<file path="config.mk">
export PLATFORM = ihp-sg13g2
export DESIGN_NAME = if_pc_gen
export DESIGN_NICKNAME = d
export VERILOG_FILES = /design/src/rtl/if_pc_gen.sv
export SDC_FILE = /design/constraint.sdc
export NUM_CORES = 1
export LEC_CHECK = 0
export BUFFER_PORTS_ARGS = -buffer_cell sg13g2_buf_4
export CAP_MARGIN = 20
export CORE_AREA = 22 22 133 136
export DETAILED_ROUTE_END_ITERATION = 8
export DIE_AREA = 0 0 155 158
export PLACE_DENSITY = 0.81
export SETUP_SLACK_MARGIN = 0.5
export SYNTH_ARGS = -nofsm -noshare
export SYNTH_HDL_FRONTEND = slang
export SYNTH_SLANG_ARGS = --single-unit
</file>
<file path="constraint.sdc">
create_clock -name clk -period 1.4 [get_ports clk]
set_input_delay 0.14 -clock clk [delete_from_list [all_inputs] [get_ports clk]]
set_output_delay 0.14 -clock clk [all_outputs]
set_load 0.01 [all_outputs]
</file>
<file path="src/rtl/if_pc_gen.sv">
// Fetch-address generator: sequential PC stepping, jump/branch redirects, stall freeze,
// and buffering of a redirect that arrives while the pipeline is stalled.
module if_pc_gen #(
    parameter logic [31:0] RESET_PC = 32'h0000_0000,
    parameter logic [31:0] PC_STEP  = 32'd4
) (
    input  logic        clk,
    input  logic        rst_n,
    input  logic        fc_jump_flag_i,
    input  logic [31:0] fc_jump_pc_i,
    input  logic        fc_stall_flag_i,
    output logic [31:0] pc_o,
    output logic        pc_req_o,
    output logic        pc_redirect_o,
    output logic        pend_valid_o,
    output logic        jump_misalign_o
);

    typedef enum logic [1:0] {
        BOOT = 2'd0,
        RUN  = 2'd1,
        HOLD = 2'd2
    } state_t;

    state_t      r_state;
    state_t      w_state_nxt;
    logic [31:0] r_pc;
    logic [31:0] r_pend_pc;
    logic        r_req;
    logic        r_redirect;
    logic        r_pend_valid;
    logic        r_misalign;

    logic [31:0] w_pc_nxt;
    logic [31:0] w_pend_pc_nxt;
    logic        w_req_nxt;
    logic        w_redirect_nxt;
    logic        w_pend_valid_nxt;
    logic        w_misalign_nxt;
    logic [31:0] w_tgt_aligned;
    logic        w_tgt_misaligned;

    assign w_tgt_aligned    = {fc_jump_pc_i[31:2], 2'b00};
    assign w_tgt_misaligned = |fc_jump_pc_i[1:0];

    always_ff @(posedge clk or negedge rst_n) begin
        if (!rst_n) begin
            r_state      <= BOOT;
            r_pc         <= RESET_PC;
            r_pend_pc    <= 32'h0000_0000;
            r_req        <= 1'b0;
            r_redirect   <= 1'b0;
            r_pend_valid <= 1'b0;
            r_misalign   <= 1'b0;
        end else begin
            r_state      <= w_state_nxt;
            r_pc         <= w_pc_nxt;
            r_pend_pc    <= w_pend_pc_nxt;
            r_req        <= w_req_nxt;
            r_redirect   <= w_redirect_nxt;
            r_pend_valid <= w_pend_valid_nxt;
            r_misalign   <= w_misalign_nxt;
        end
    end

    always_comb begin
        w_state_nxt = r_state;
        case (r_state)
            BOOT: w_state_nxt = RUN;
            RUN:  if (fc_jump_flag_i && fc_stall_flag_i) w_state_nxt = HOLD;
            HOLD: if (!fc_stall_flag_i) w_state_nxt = RUN;
            default: w_state_nxt = BOOT;
        endcase
    end

    // A jump seen while stalled is parked in r_pend_pc; the newest one wins until release.
    always_comb begin
        w_pc_nxt         = r_pc;
        w_pend_pc_nxt    = r_pend_pc;
        w_req_nxt        = r_req;
        w_redirect_nxt   = r_redirect;
        w_pend_valid_nxt = r_pend_valid;
        w_misalign_nxt   = 1'b0;
        case (r_state)
            BOOT: w_req_nxt = 1'b1;
            RUN: begin
                if (fc_jump_flag_i && !fc_stall_flag_i) begin
                    w_pc_nxt       = w_tgt_aligned;
                    w_redirect_nxt = 1'b1;
                    w_misalign_nxt = w_tgt_misaligned;
                end else if (fc_jump_flag_i) begin
                    w_pend_pc_nxt    = w_tgt_aligned;
                    w_pend_valid_nxt = 1'b1;
                    w_misalign_nxt   = w_tgt_misaligned;
                end else if (!fc_stall_flag_i) begin
                    w_pc_nxt       = r_pc + PC_STEP;
                    w_redirect_nxt = 1'b0;
                end
            end
            HOLD: begin
                if (fc_stall_flag_i) begin
                    if (fc_jump_flag_i) begin
                        w_pend_pc_nxt  = w_tgt_aligned;
                        w_misalign_nxt = w_tgt_misaligned;
                    end
                end else begin
                    w_pc_nxt         = fc_jump_flag_i ? w_tgt_aligned : r_pend_pc;
                    w_misalign_nxt   = fc_jump_flag_i && w_tgt_misaligned;
                    w_pend_valid_nxt = 1'b0;
                    w_redirect_nxt   = 1'b1;
                end
            end
            default: ;
        endcase
    end

    assign pc_o            = r_pc;
    assign pc_req_o        = r_req;
    assign pc_redirect_o   = r_redirect;
    assign pend_valid_o    = r_pend_valid;
    assign jump_misalign_o = r_misalign;

endmodule

</file>
==> results of run 1 <==
final timing paths:
| check | end | slack [ns] |
|---|---|---|
| worst max-delay path | pc_o[25]$_DFFE_PN0P_ | 0.05 |
| worst min-delay path | jump_misalign_o$_DFF_PN0_ | 0.01 |
| worst max register to register | pc_o[25]$_DFFE_PN0P_ | 0.05 |
| worst min register to register | pc_req_o$_DFFE_PN0P_ | 0.29 |
| max in group asynchronous | pc_o[8]$_DFFE_PN0P_ | 0.55 |
| min in group asynchronous | r_pend_pc[21]$_DFFE_PN0P_ | 0.39 |
cells in the final DEF (no fill, tap or decap), types with 10 or more instances in the layout:
cell	netlist	layout
nand2_1	19	17
dfrbpq_1	70	45
buf_8	1	47
buf_4	1	80
a21o_1	10	10
a21oi_1	26	20
mux2_1	29	29
a22oi_1	19	19
buf_2	6	28
dfrbpq_2	0	25
a221oi_1	15	15
buf_1	20	74
nand3_1	18	18
nand2b_1	15	14
inv_1	21	31
dlygate4sd3_1	0	30
nand4_1	16	16
o21ai_1	41	41
where the power goes:
group | internal (mW) | total, mW | switching (mW)
clock | 0.924 | 1.56 | 0.636
sequential | 3.62 | 4.02 | 0.394
combinational | 1.31 | 2.38 | 1.06
total | 5.86 | 7.96 | 2.09
registers in the layout, indices dropped and copies added (netlist names):
signal	cells
r_pend_pc	32
jump_misalign_o	1
pc_o	32
pend_valid_o	1
r_state	2
pc_redirect_o	1
pc_req_o	1
layer usage:
metal	vias up	part of all wire	global-route usage
Metal5	-	0.0016	0
Metal4	4	0.13	0.003083
Metal3	425	0.38	0.1438
Metal2	2248	0.49	0.2786
Metal1	1990	-	-
layout make-up:
cell class | instances | area (sq um) | share of cell area
inverter | 21 | 114.3 | 0.01080
clock buffer | 22 | 428.2 | 0.04046
clock inverter | 10 | 54.43 | 0.005143
multi-input combinational | 272 | 3117 | 0.2945
sequential | 70 | 3475 | 0.3283
timing repair buffer | 243 | 3395 | 0.3208
kinds of logic (layout without fill, tap and decap cells):
| family | count (synthesis) | in the layout |
|---|---|---|
| buf+inv | 49 | 296 |
| xor+xnor | 1 | 1 |
| simple gates | 131 | 131 |
| mux | 29 | 29 |
| flops | 70 | 70 |
| compound gates | 111 | 111 |
worst min-delay path: stages:
cell,delay [ns]
buf_4,0.06
o21ai_1,0.09
nor2_1,0.04
metrics by stage:
step                std cells  power [mW]  setup TNS [ns]  setup WS (ns)
finish                    638       7.955               0        0.04688
global route              638       8.198        -0.04166       -0.02454
CTS                       621       7.425               0         0.2154
detailed placement        507       5.587               0        0.05363
global placement          507       5.508               0         0.1418
floorplan                 391       4.768               0         0.2483
timing repair:
action / in CTS / in global routing
hold buffers: 26 / 4
hold endpoints to repair: 26 / 8
setup endpoints to repair: 72 / 84
setup buffers: 56 / 13
pin swaps: 32 / 27
gates resized for setup: 70 / 51
==> flow_summary.ini, run 1 <==
[cts]
cts.root.buffer_cell = buf_4
cts_tree = built
clk_pin_slew_ns = 0.03
numCtsBuffers = 17
clk-insertion-delay-late_ns = 0.34
cts-htree-levels = 4
cts.sinks = 70
clockBufferDepth = 2

[critical_path]
startpoint = pc_o[18]$_DFFE_PN0P_
cp.arrival_ns = 1.55
cp_max_fo = 2
startpoint_type = register
crit_top_cell = buf_1
path_delay_family = simple AND/OR/NAND/NOR gates
cp_num_cells = 7
critPathRequiredTime_ns = 1.60
critical_path.cell_chain = nand4_1 > buf_1 > buf_1 > nor4_1 > a21oi_2 > nand2b_1 > a22oi_1
cp_slowest_cell = nor4_1
r2r_start = pc_o[18]$_DFFE_PN0P_
crit_path_max_incr_delay_ns = 0.27
crit_type = register to register
cp-end-kind = register
worst-r2r-cell-count = 7
path_buf_inv = 2

[status]
violations = max-fanout violations
status = finished, violations left

[synthesis]
synth.distinct_cells = 30
synth.yosys.warnings = 1
yosysSeqAreaShare = 0.5076
syn_nets = 427
yosysTopAreaCell = dfrbpq_1
yosysMostFrequentCell = dfrbpq_1
netlist_area_sq_mm = 0.006757
synth.top_cells.by_count = dfrbpq_1, o21ai_1, mux2_1, a21oi_1, inv_1
synth_area_per_cell_sq_um = 17.28
synth_comb_area_leader = simple AND/OR/NAND/NOR gates
synth-xor-area-share = 0.002148
synthMuxAreaShare = 0.07788
synth.ff_latch_count = 70
synth_compound_area_frac = 0.1715
synth-simple-area-share = 0.1888
synth.area.top_cells = dfrbpq_1, mux2_1, o21ai_1, a21oi_1, a221oi_1
synthCells = 391
yosysTopAreaCellShare = 0.5076
synthFlopType = dfrbpq_1

[floorplan]
initial_core_util = 0.5559
die_w_um = 155
nWellTaps = 0
die_h_um = 158
die-area_sq_mm = 0.02449
rows = 29
core-area_sq_mm = 0.01215
io_pins = 72

[min_path]
hold_start = fc_jump_pc_i[1]
holdPathStages = 3
hold_path.class = input port to register

[global_routing]
grt_pass1_vias = 4132
grt_pass1_wl_um = 27870
antenna_found_initial = 0
grt_max_degree = 17
overflow = 0
track_usage = 0.1017

[routing]
wirelength_um = 21820
drcViolationCount = 0
metal3_length_um = 8390
via_per_inst = 7.315
vias = 4667
drtAntennaViolNets = 0
route.layer.metal2.wl_um = 10600
wire_per_inst_um = 34.21
dr.pass1.iters = 5
wl_metal4_um = 2802
drt-initial-drc-count = 588

[timing]
slew_violations = 0
hold_ws_ns = 0.01452
maxSlewHeadroom = 0.8311
min_period_ns = 1.353
skew_ns = 0.008583
max_freq_mhz = 739.0
post-route-period-util = 0.9665
rsz0062_at_grt = yes
drv_fanout = 1
hold_violations = 0
worst-slew-pin-transition_ns = 0.4236
setup_viol = 0

[cells_and_area]
diodes = 0
synthToLayoutAreaGrowth_pct = 56.63
final_area_sq_mm = 0.01058
utilization = 0.8707
fin_nets = 661
drive_gt1_frac = 0.3386
fillCellCount = 304

[power_and_ir_drop]
p_leak_nw = 233.1
ir_worst_vdd_uv = 8473
powerDensity_mw_per_mm2 = 751.7

[place]
io_buffers = 71
gp_congestion = 0.5078
dp_hpwl_um = 12010
postPlaceCellArea_sq_mm = 0.008259

[flow_run]
max-cap-violations = 0
Power figures use the tool's default switching activity.
==> run 2: changes to the inputs <==
CTS_BUF_LIST = sg13g2_buf_16   (was default)
==> run 2 against run 1 <==
Effect of this change:
- the run still ends with max-fanout violations unresolved
- worst hold slack improved by 0.079 ns
- worst setup slack improved by 0.043 ns
- largest power group unchanged
- cell area decreased by 3.2%
- die area unchanged
- global-route usage increased by 0.47 points
==> flow_summary.ini, run 2 (synthesis gave the netlist of run 1 again) <==
[timing]
tns_ns = 0
worst-slew-pin-transition_ns = 0.3828
drv_fanout = 1
rsz0062_at_grt = yes
max_freq_mhz = 763.2
min_period_ns = 1.310
post-route-period-util = 0.9359
slew_violations = 0
setup_viol = 0
maxSlewHeadroom = 0.8473
hold_violations = 0
skew_ns = 0.003757

[floorplan]
initial_core_util = 0.5559
core-area_sq_mm = 0.01215
io_pins = 72
die_w_um = 155
rows = 29
die_h_um = 158
die-area_sq_mm = 0.02449
nWellTaps = 0

[global_routing]
grt_max_degree = 17
overflow = 0
antenna_found_initial = 0
grt_pass1_vias = 4017
track_usage = 0.1064
grt_pass1_wl_um = 28450

[routing]
drt-initial-drc-count = 572
drcViolationCount = 0
via_per_inst = 7.281
drtAntennaViolNets = 0
vias = 4398
dr.pass1.iters = 4
wirelength_um = 20810
wire_per_inst_um = 34.45

[cts]
cts.root.buffer_cell = buf_16
cts-htree-levels = 4
cts.sinks = 70
cts_tree = built
clk_pin_slew_ns = 0.03
cts_hold_buf = 0
numCtsBuffers = 17
clk-insertion-delay-late_ns = 0.22
clockBufferDepth = 2

[critical_path]
startpoint = pc_o[4]$_DFFE_PN0P_
crit_type = register to register
reg2reg_slack_ns = 0.09
r2r_start = pc_o[4]$_DFFE_PN0P_
worst-r2r-cell-count = 7
startpoint_type = register
cp.arrival_ns = 1.40
critPathRequiredTime_ns = 1.49
cp-end-kind = register
reg2reg_to = pc_o[11]$_DFFE_PN0P_
cp_max_fo = 6

[cells_and_area]
drive_gt1_frac = 0.3460
final_common_cell = buf_4
fin_nets = 627
synthToLayoutAreaGrowth_pct = 51.56
diodes = 0
final_cell_mix = buf_4, buf_1, dfrbpq_1, o21ai_1, buf_2

[min_path]
min_to = r_pend_pc[16]$_DFFE_PN0P_
hold_path.class = input port to register
holdPathStages = 3
hold_start = fc_jump_pc_i[16]

[status]
violations = max-fanout violations
status = finished, violations left

[power_and_ir_drop]
p_clk_frac = 0.297
p_comb_frac = 0.240
p_seq_frac = 0.462
power_mw = 8.601
netSwitchingPower_mw = 2.160
internal_power_mw = 6.441
p_sw_frac = 0.2511
p_leak_nw = 244.0
powerDensity_mw_per_mm2 = 839.9
ir_worst_vdd_uv = 10060

[place]
io_buffers = 71
gp_congestion = 0.5078
dp_hpwl_um = 12010

[flow_run]
max-cap-violations = 0
-- run 2: worst max path at each step --
stage                           end  cells past startpoint
2_1_floorplan  pc_o[24]$_DFFE_PN0P_                      7
3_5_place_dp   pc_o[28]$_DFFE_PN0P_                      6
3_3_place_gp    pc_o[3]$_DFFE_PN0P_                      6
6_report       pc_o[11]$_DFFE_PN0P_                      7
4_1_cts        pc_o[31]$_DFFE_PN0P_                      7
5_1_grt        pc_o[27]$_DFFE_PN0P_                      8
-- run 2: power by group through the flow --
stage	combinational, mW	clock, mW	sequential, mW
2_1_floorplan	0.775	0	3.99
4_1_cts	1.85	2.53	3.93
3_5_place_dp	1.58	0	4.01
6_report	2.07	2.56	3.98
5_1_grt	2.21	2.65	4.02
3_3_place_gp	1.54	0	3.97
-- run 2: timing repair --
item / 4_1_cts / 5_1_grt
pin swaps: 32 / 40
setup buffers: 48 / 17
cloned: 0 / 0
gates resized for setup: 54 / 46
setup endpoints to repair: 65 / 68
-- run 2: routing by layer --
metal | routed length [um] | share of wire | global-route usage
Metal4 | 2552 | 0.12 | 0.009827
Metal3 | 7941 | 0.38 | 0.1449
Metal2 | 10270 | 0.49 | 0.2921
Metal5 | 47 | 0.0023 | 0
-- run 2: per-stage QoR --
stage,worst slack [ns],util,std cells,hold slack (ns),instance area (sq um)
after floorplan,0.2483,-,391,0.2356,7102
final,0.08978,0.8425,604,0.09381,10240
after global routing,0.04070,0.8425,604,0.07692,10240
after global placement,0.1418,0.6795,507,0.2666,8259
after CTS,0.1822,0.8061,587,0.08917,9798
after detailed placement,0.05363,0.6795,507,0.2678,8259
-- run 2: worst max-delay path, stage by stage (launching register included) --
cell and delay, ns:
dfrbpq_2 0.19, nand4_1 0.11, buf_2 0.13, buf_2 0.12
nor2_2 0.09, nand3_1 0.17, o21ai_1 0.22, a21o_1 0.16
-- run 2: cell type report --
type                            count  area [sq um]
Sequential cell                    70          3464
Multi-Input combinational cell    272          3166
Timing Repair Buffer              209          2644
Fill cell                         340          1914
Clock buffer                       17         771.1
Inverter                           21         114.3
Clock inverter                     15         81.65
==> run 3: changes to the inputs <==
==> constraint.sdc (replaced) <==
create_clock -name clk -period 1.4 [get_ports clk]
set_input_delay 0.21 -clock clk [delete_from_list [all_inputs] [get_ports clk]]
set_output_delay 0.21 -clock clk [all_outputs]
set_load 0.01 [all_outputs]
==> run 3 against run 2 <==
Effect of this change:
- the run ends with max-fanout violations, negative setup slack unresolved
- global-route usage about the same
- sequential share of layout area down 0.94 points
- clock power is essentially flat
- worst setup slack worse by 0.16 ns
- highest routed layer unchanged
- core utilization is 2.3 points higher
- critical path depth did not move
- via count grew 6.6%
- cell area up 2.7%
==> flow_summary.ini, run 3 (synthesis gave the netlist of run 1 again) <==
[cells_and_area]
drive_gt1_frac = 0.3734
synthToLayoutAreaGrowth_pct = 55.64
fin_cells = 608
fin_nets = 632
final_common_cell = buf_4
final_area_sq_mm = 0.01052
utilization = 0.8652
final_cell_mix = buf_4, buf_1, dfrbpq_1, buf_2, o21ai_1
diodes = 0

[routing]
drtAntennaViolNets = 0
wirelength_um = 23450
wire_per_inst_um = 38.56
dr.pass1.iters = 4
drt-initial-drc-count = 555
via_per_inst = 7.714
drcViolationCount = 0
vias = 4690

[cts]
cts.sinks = 70
cts_tree = built
clk_pin_slew_ns = 0.02
clockBufferDepth = 2
numCtsBuffers = 17
cts_hold_buf = 0
clk-insertion-delay-late_ns = 0.21
cts-htree-levels = 4
cts.root.buffer_cell = buf_16

[status]
status = finished, violations left
violations = max-fanout violations, negative setup slack

[power_and_ir_drop]
ir_worst_vdd_uv = 19090
powerDensity_mw_per_mm2 = 842.0
p_leak_nw = 235.0

[timing]
post-route-period-util = 1.052
tns_ns = -0.4965
rsz0062_at_grt = yes
hold_violations = 0
min_period_ns = 1.473
setup_viol = 14
max_freq_mhz = 678.8
maxSlewHeadroom = 0.8385
worst_slack_ns = -0.07309
skew_ns = 0.004281
slew_violations = 0
drv_fanout = 1
worst-slew-pin-transition_ns = 0.4048

[place]
postPlaceCellArea_sq_mm = 0.008228
dp_hpwl_um = 11870
dp.cells = 505
gp_congestion = 0.5089
pre_cts_ws_ns = 0.08914
io_buffers = 71

[floorplan]
core-area_sq_mm = 0.01215
die_w_um = 155
die_h_um = 158
nWellTaps = 0
initial_core_util = 0.5559
rows = 29
die-area_sq_mm = 0.02449
io_pins = 72

[global_routing]
antenna_found_initial = 0
grt_pass1_wl_um = 28530
track_usage = 0.1059
grt_max_degree = 17
grt_pass1_vias = 4070
overflow = 0

[critical_path]
critPathRequiredTime_ns = 1.49
crit_type = register to register
cp_slowest_cell = nand4_1
critical_path.cell_chain = nand4_1 > buf_2 > nor3_2 > buf_8 > nand4_1 > or4_1 > nand4_1
worst-r2r-cell-count = 7
crit_path_max_incr_delay_ns = 0.24
cp_max_fo = 5
startpoint_type = register
cp.arrival_ns = 1.56
crit_top_cell = nand4_1
cp-end-kind = register

[min_path]
holdPathStages = 3
hold_path.class = input port to register

[flow_run]
max-cap-violations = 0
-- run 3: cell types whose count changed in the layout (fill, tap and decap cells not counted), moves of 3 or more --
cell / previous run / this run
buf_1: 71 / 57
buf_16: 22 / 25
buf_2: 37 / 43
buf_4: 77 / 81
buf_8: 19 / 25
dfrbpq_1: 51 / 54
dfrbpq_2: 19 / 16
-- run 3: worst paths after layout --
check                                    startpoint                   endpoint  slack (ns)
max                             pc_o[4]$_DFFE_PN0P_       pc_o[24]$_DFFE_PN0P_       -0.07
min                                fc_jump_pc_i[16]  r_pend_pc[16]$_DFFE_PN0P_        0.16
max reg2reg                     pc_o[4]$_DFFE_PN0P_       pc_o[24]$_DFFE_PN0P_       -0.07
min reg2reg                r_pend_pc[1]$_DFFE_PN0P_   r_pend_pc[1]$_DFFE_PN0P_        0.29
max in group asynchronous                     rst_n   r_pend_pc[8]$_DFFE_PN0P_        0.68
min in group asynchronous                     rst_n  r_pend_pc[21]$_DFFE_PN0P_        0.21
-- run 3: report_power, final --
| group | switching (mW) | total, mW | internal [mW] |
|---|---|---|---|
| combinational | 1.13 | 2.30 | 1.17 |
| sequential | 0.374 | 3.98 | 3.61 |
| clock | 0.788 | 2.57 | 1.78 |
| total | 2.29 | 8.85 | 6.56 |
-- run 3: area by class of cell --
cell class              count  area, sq um
clock buffers              17        771.1
flip-flops and latches     70         3458
fillers                   322         1638
multi-input cells         272         3164
repair buffers            214         2932
inverters                  21        114.3
clock inverters            14        76.20
-- run 3: what timing repair did --
| item | 4_1_cts | 5_1_grt |
|---|---|---|
| endpoints found under the setup margin | 70 | 74 |
| gates resized for setup | 71 | 57 |
| setup buffers | 53 | 19 |
| pin swaps | 34 | 41 |
-- run 3: through the flow --
stage / total power, mW / hold WS [ns]
final: 8.854 / 0.1602
after global routing: 9.100 / 0.1475
after CTS: 8.358 / 0.1471
after detailed placement: 5.582 / 0.2779
after global placement: 5.510 / 0.2664
after floorplan: 4.794 / 0.2566
-- run 3: critical path: cells and delay by family, from the launching register on --
family | cells | cell delay (ns)
flops | 1 | 0.19
buf+inv | 2 | 0.30
simple gates | 5 | 0.87
-- run 3: per-layer routing --
metal   wire length [um]  vias up  GRT usage  share of wire
Metal1                 -     1926          -              -
Metal2             10600     2252     0.2827           0.45
Metal3              8917      491     0.1452           0.38
Metal4              3811       21    0.01657           0.16
Metal5               118        -          0         0.0050
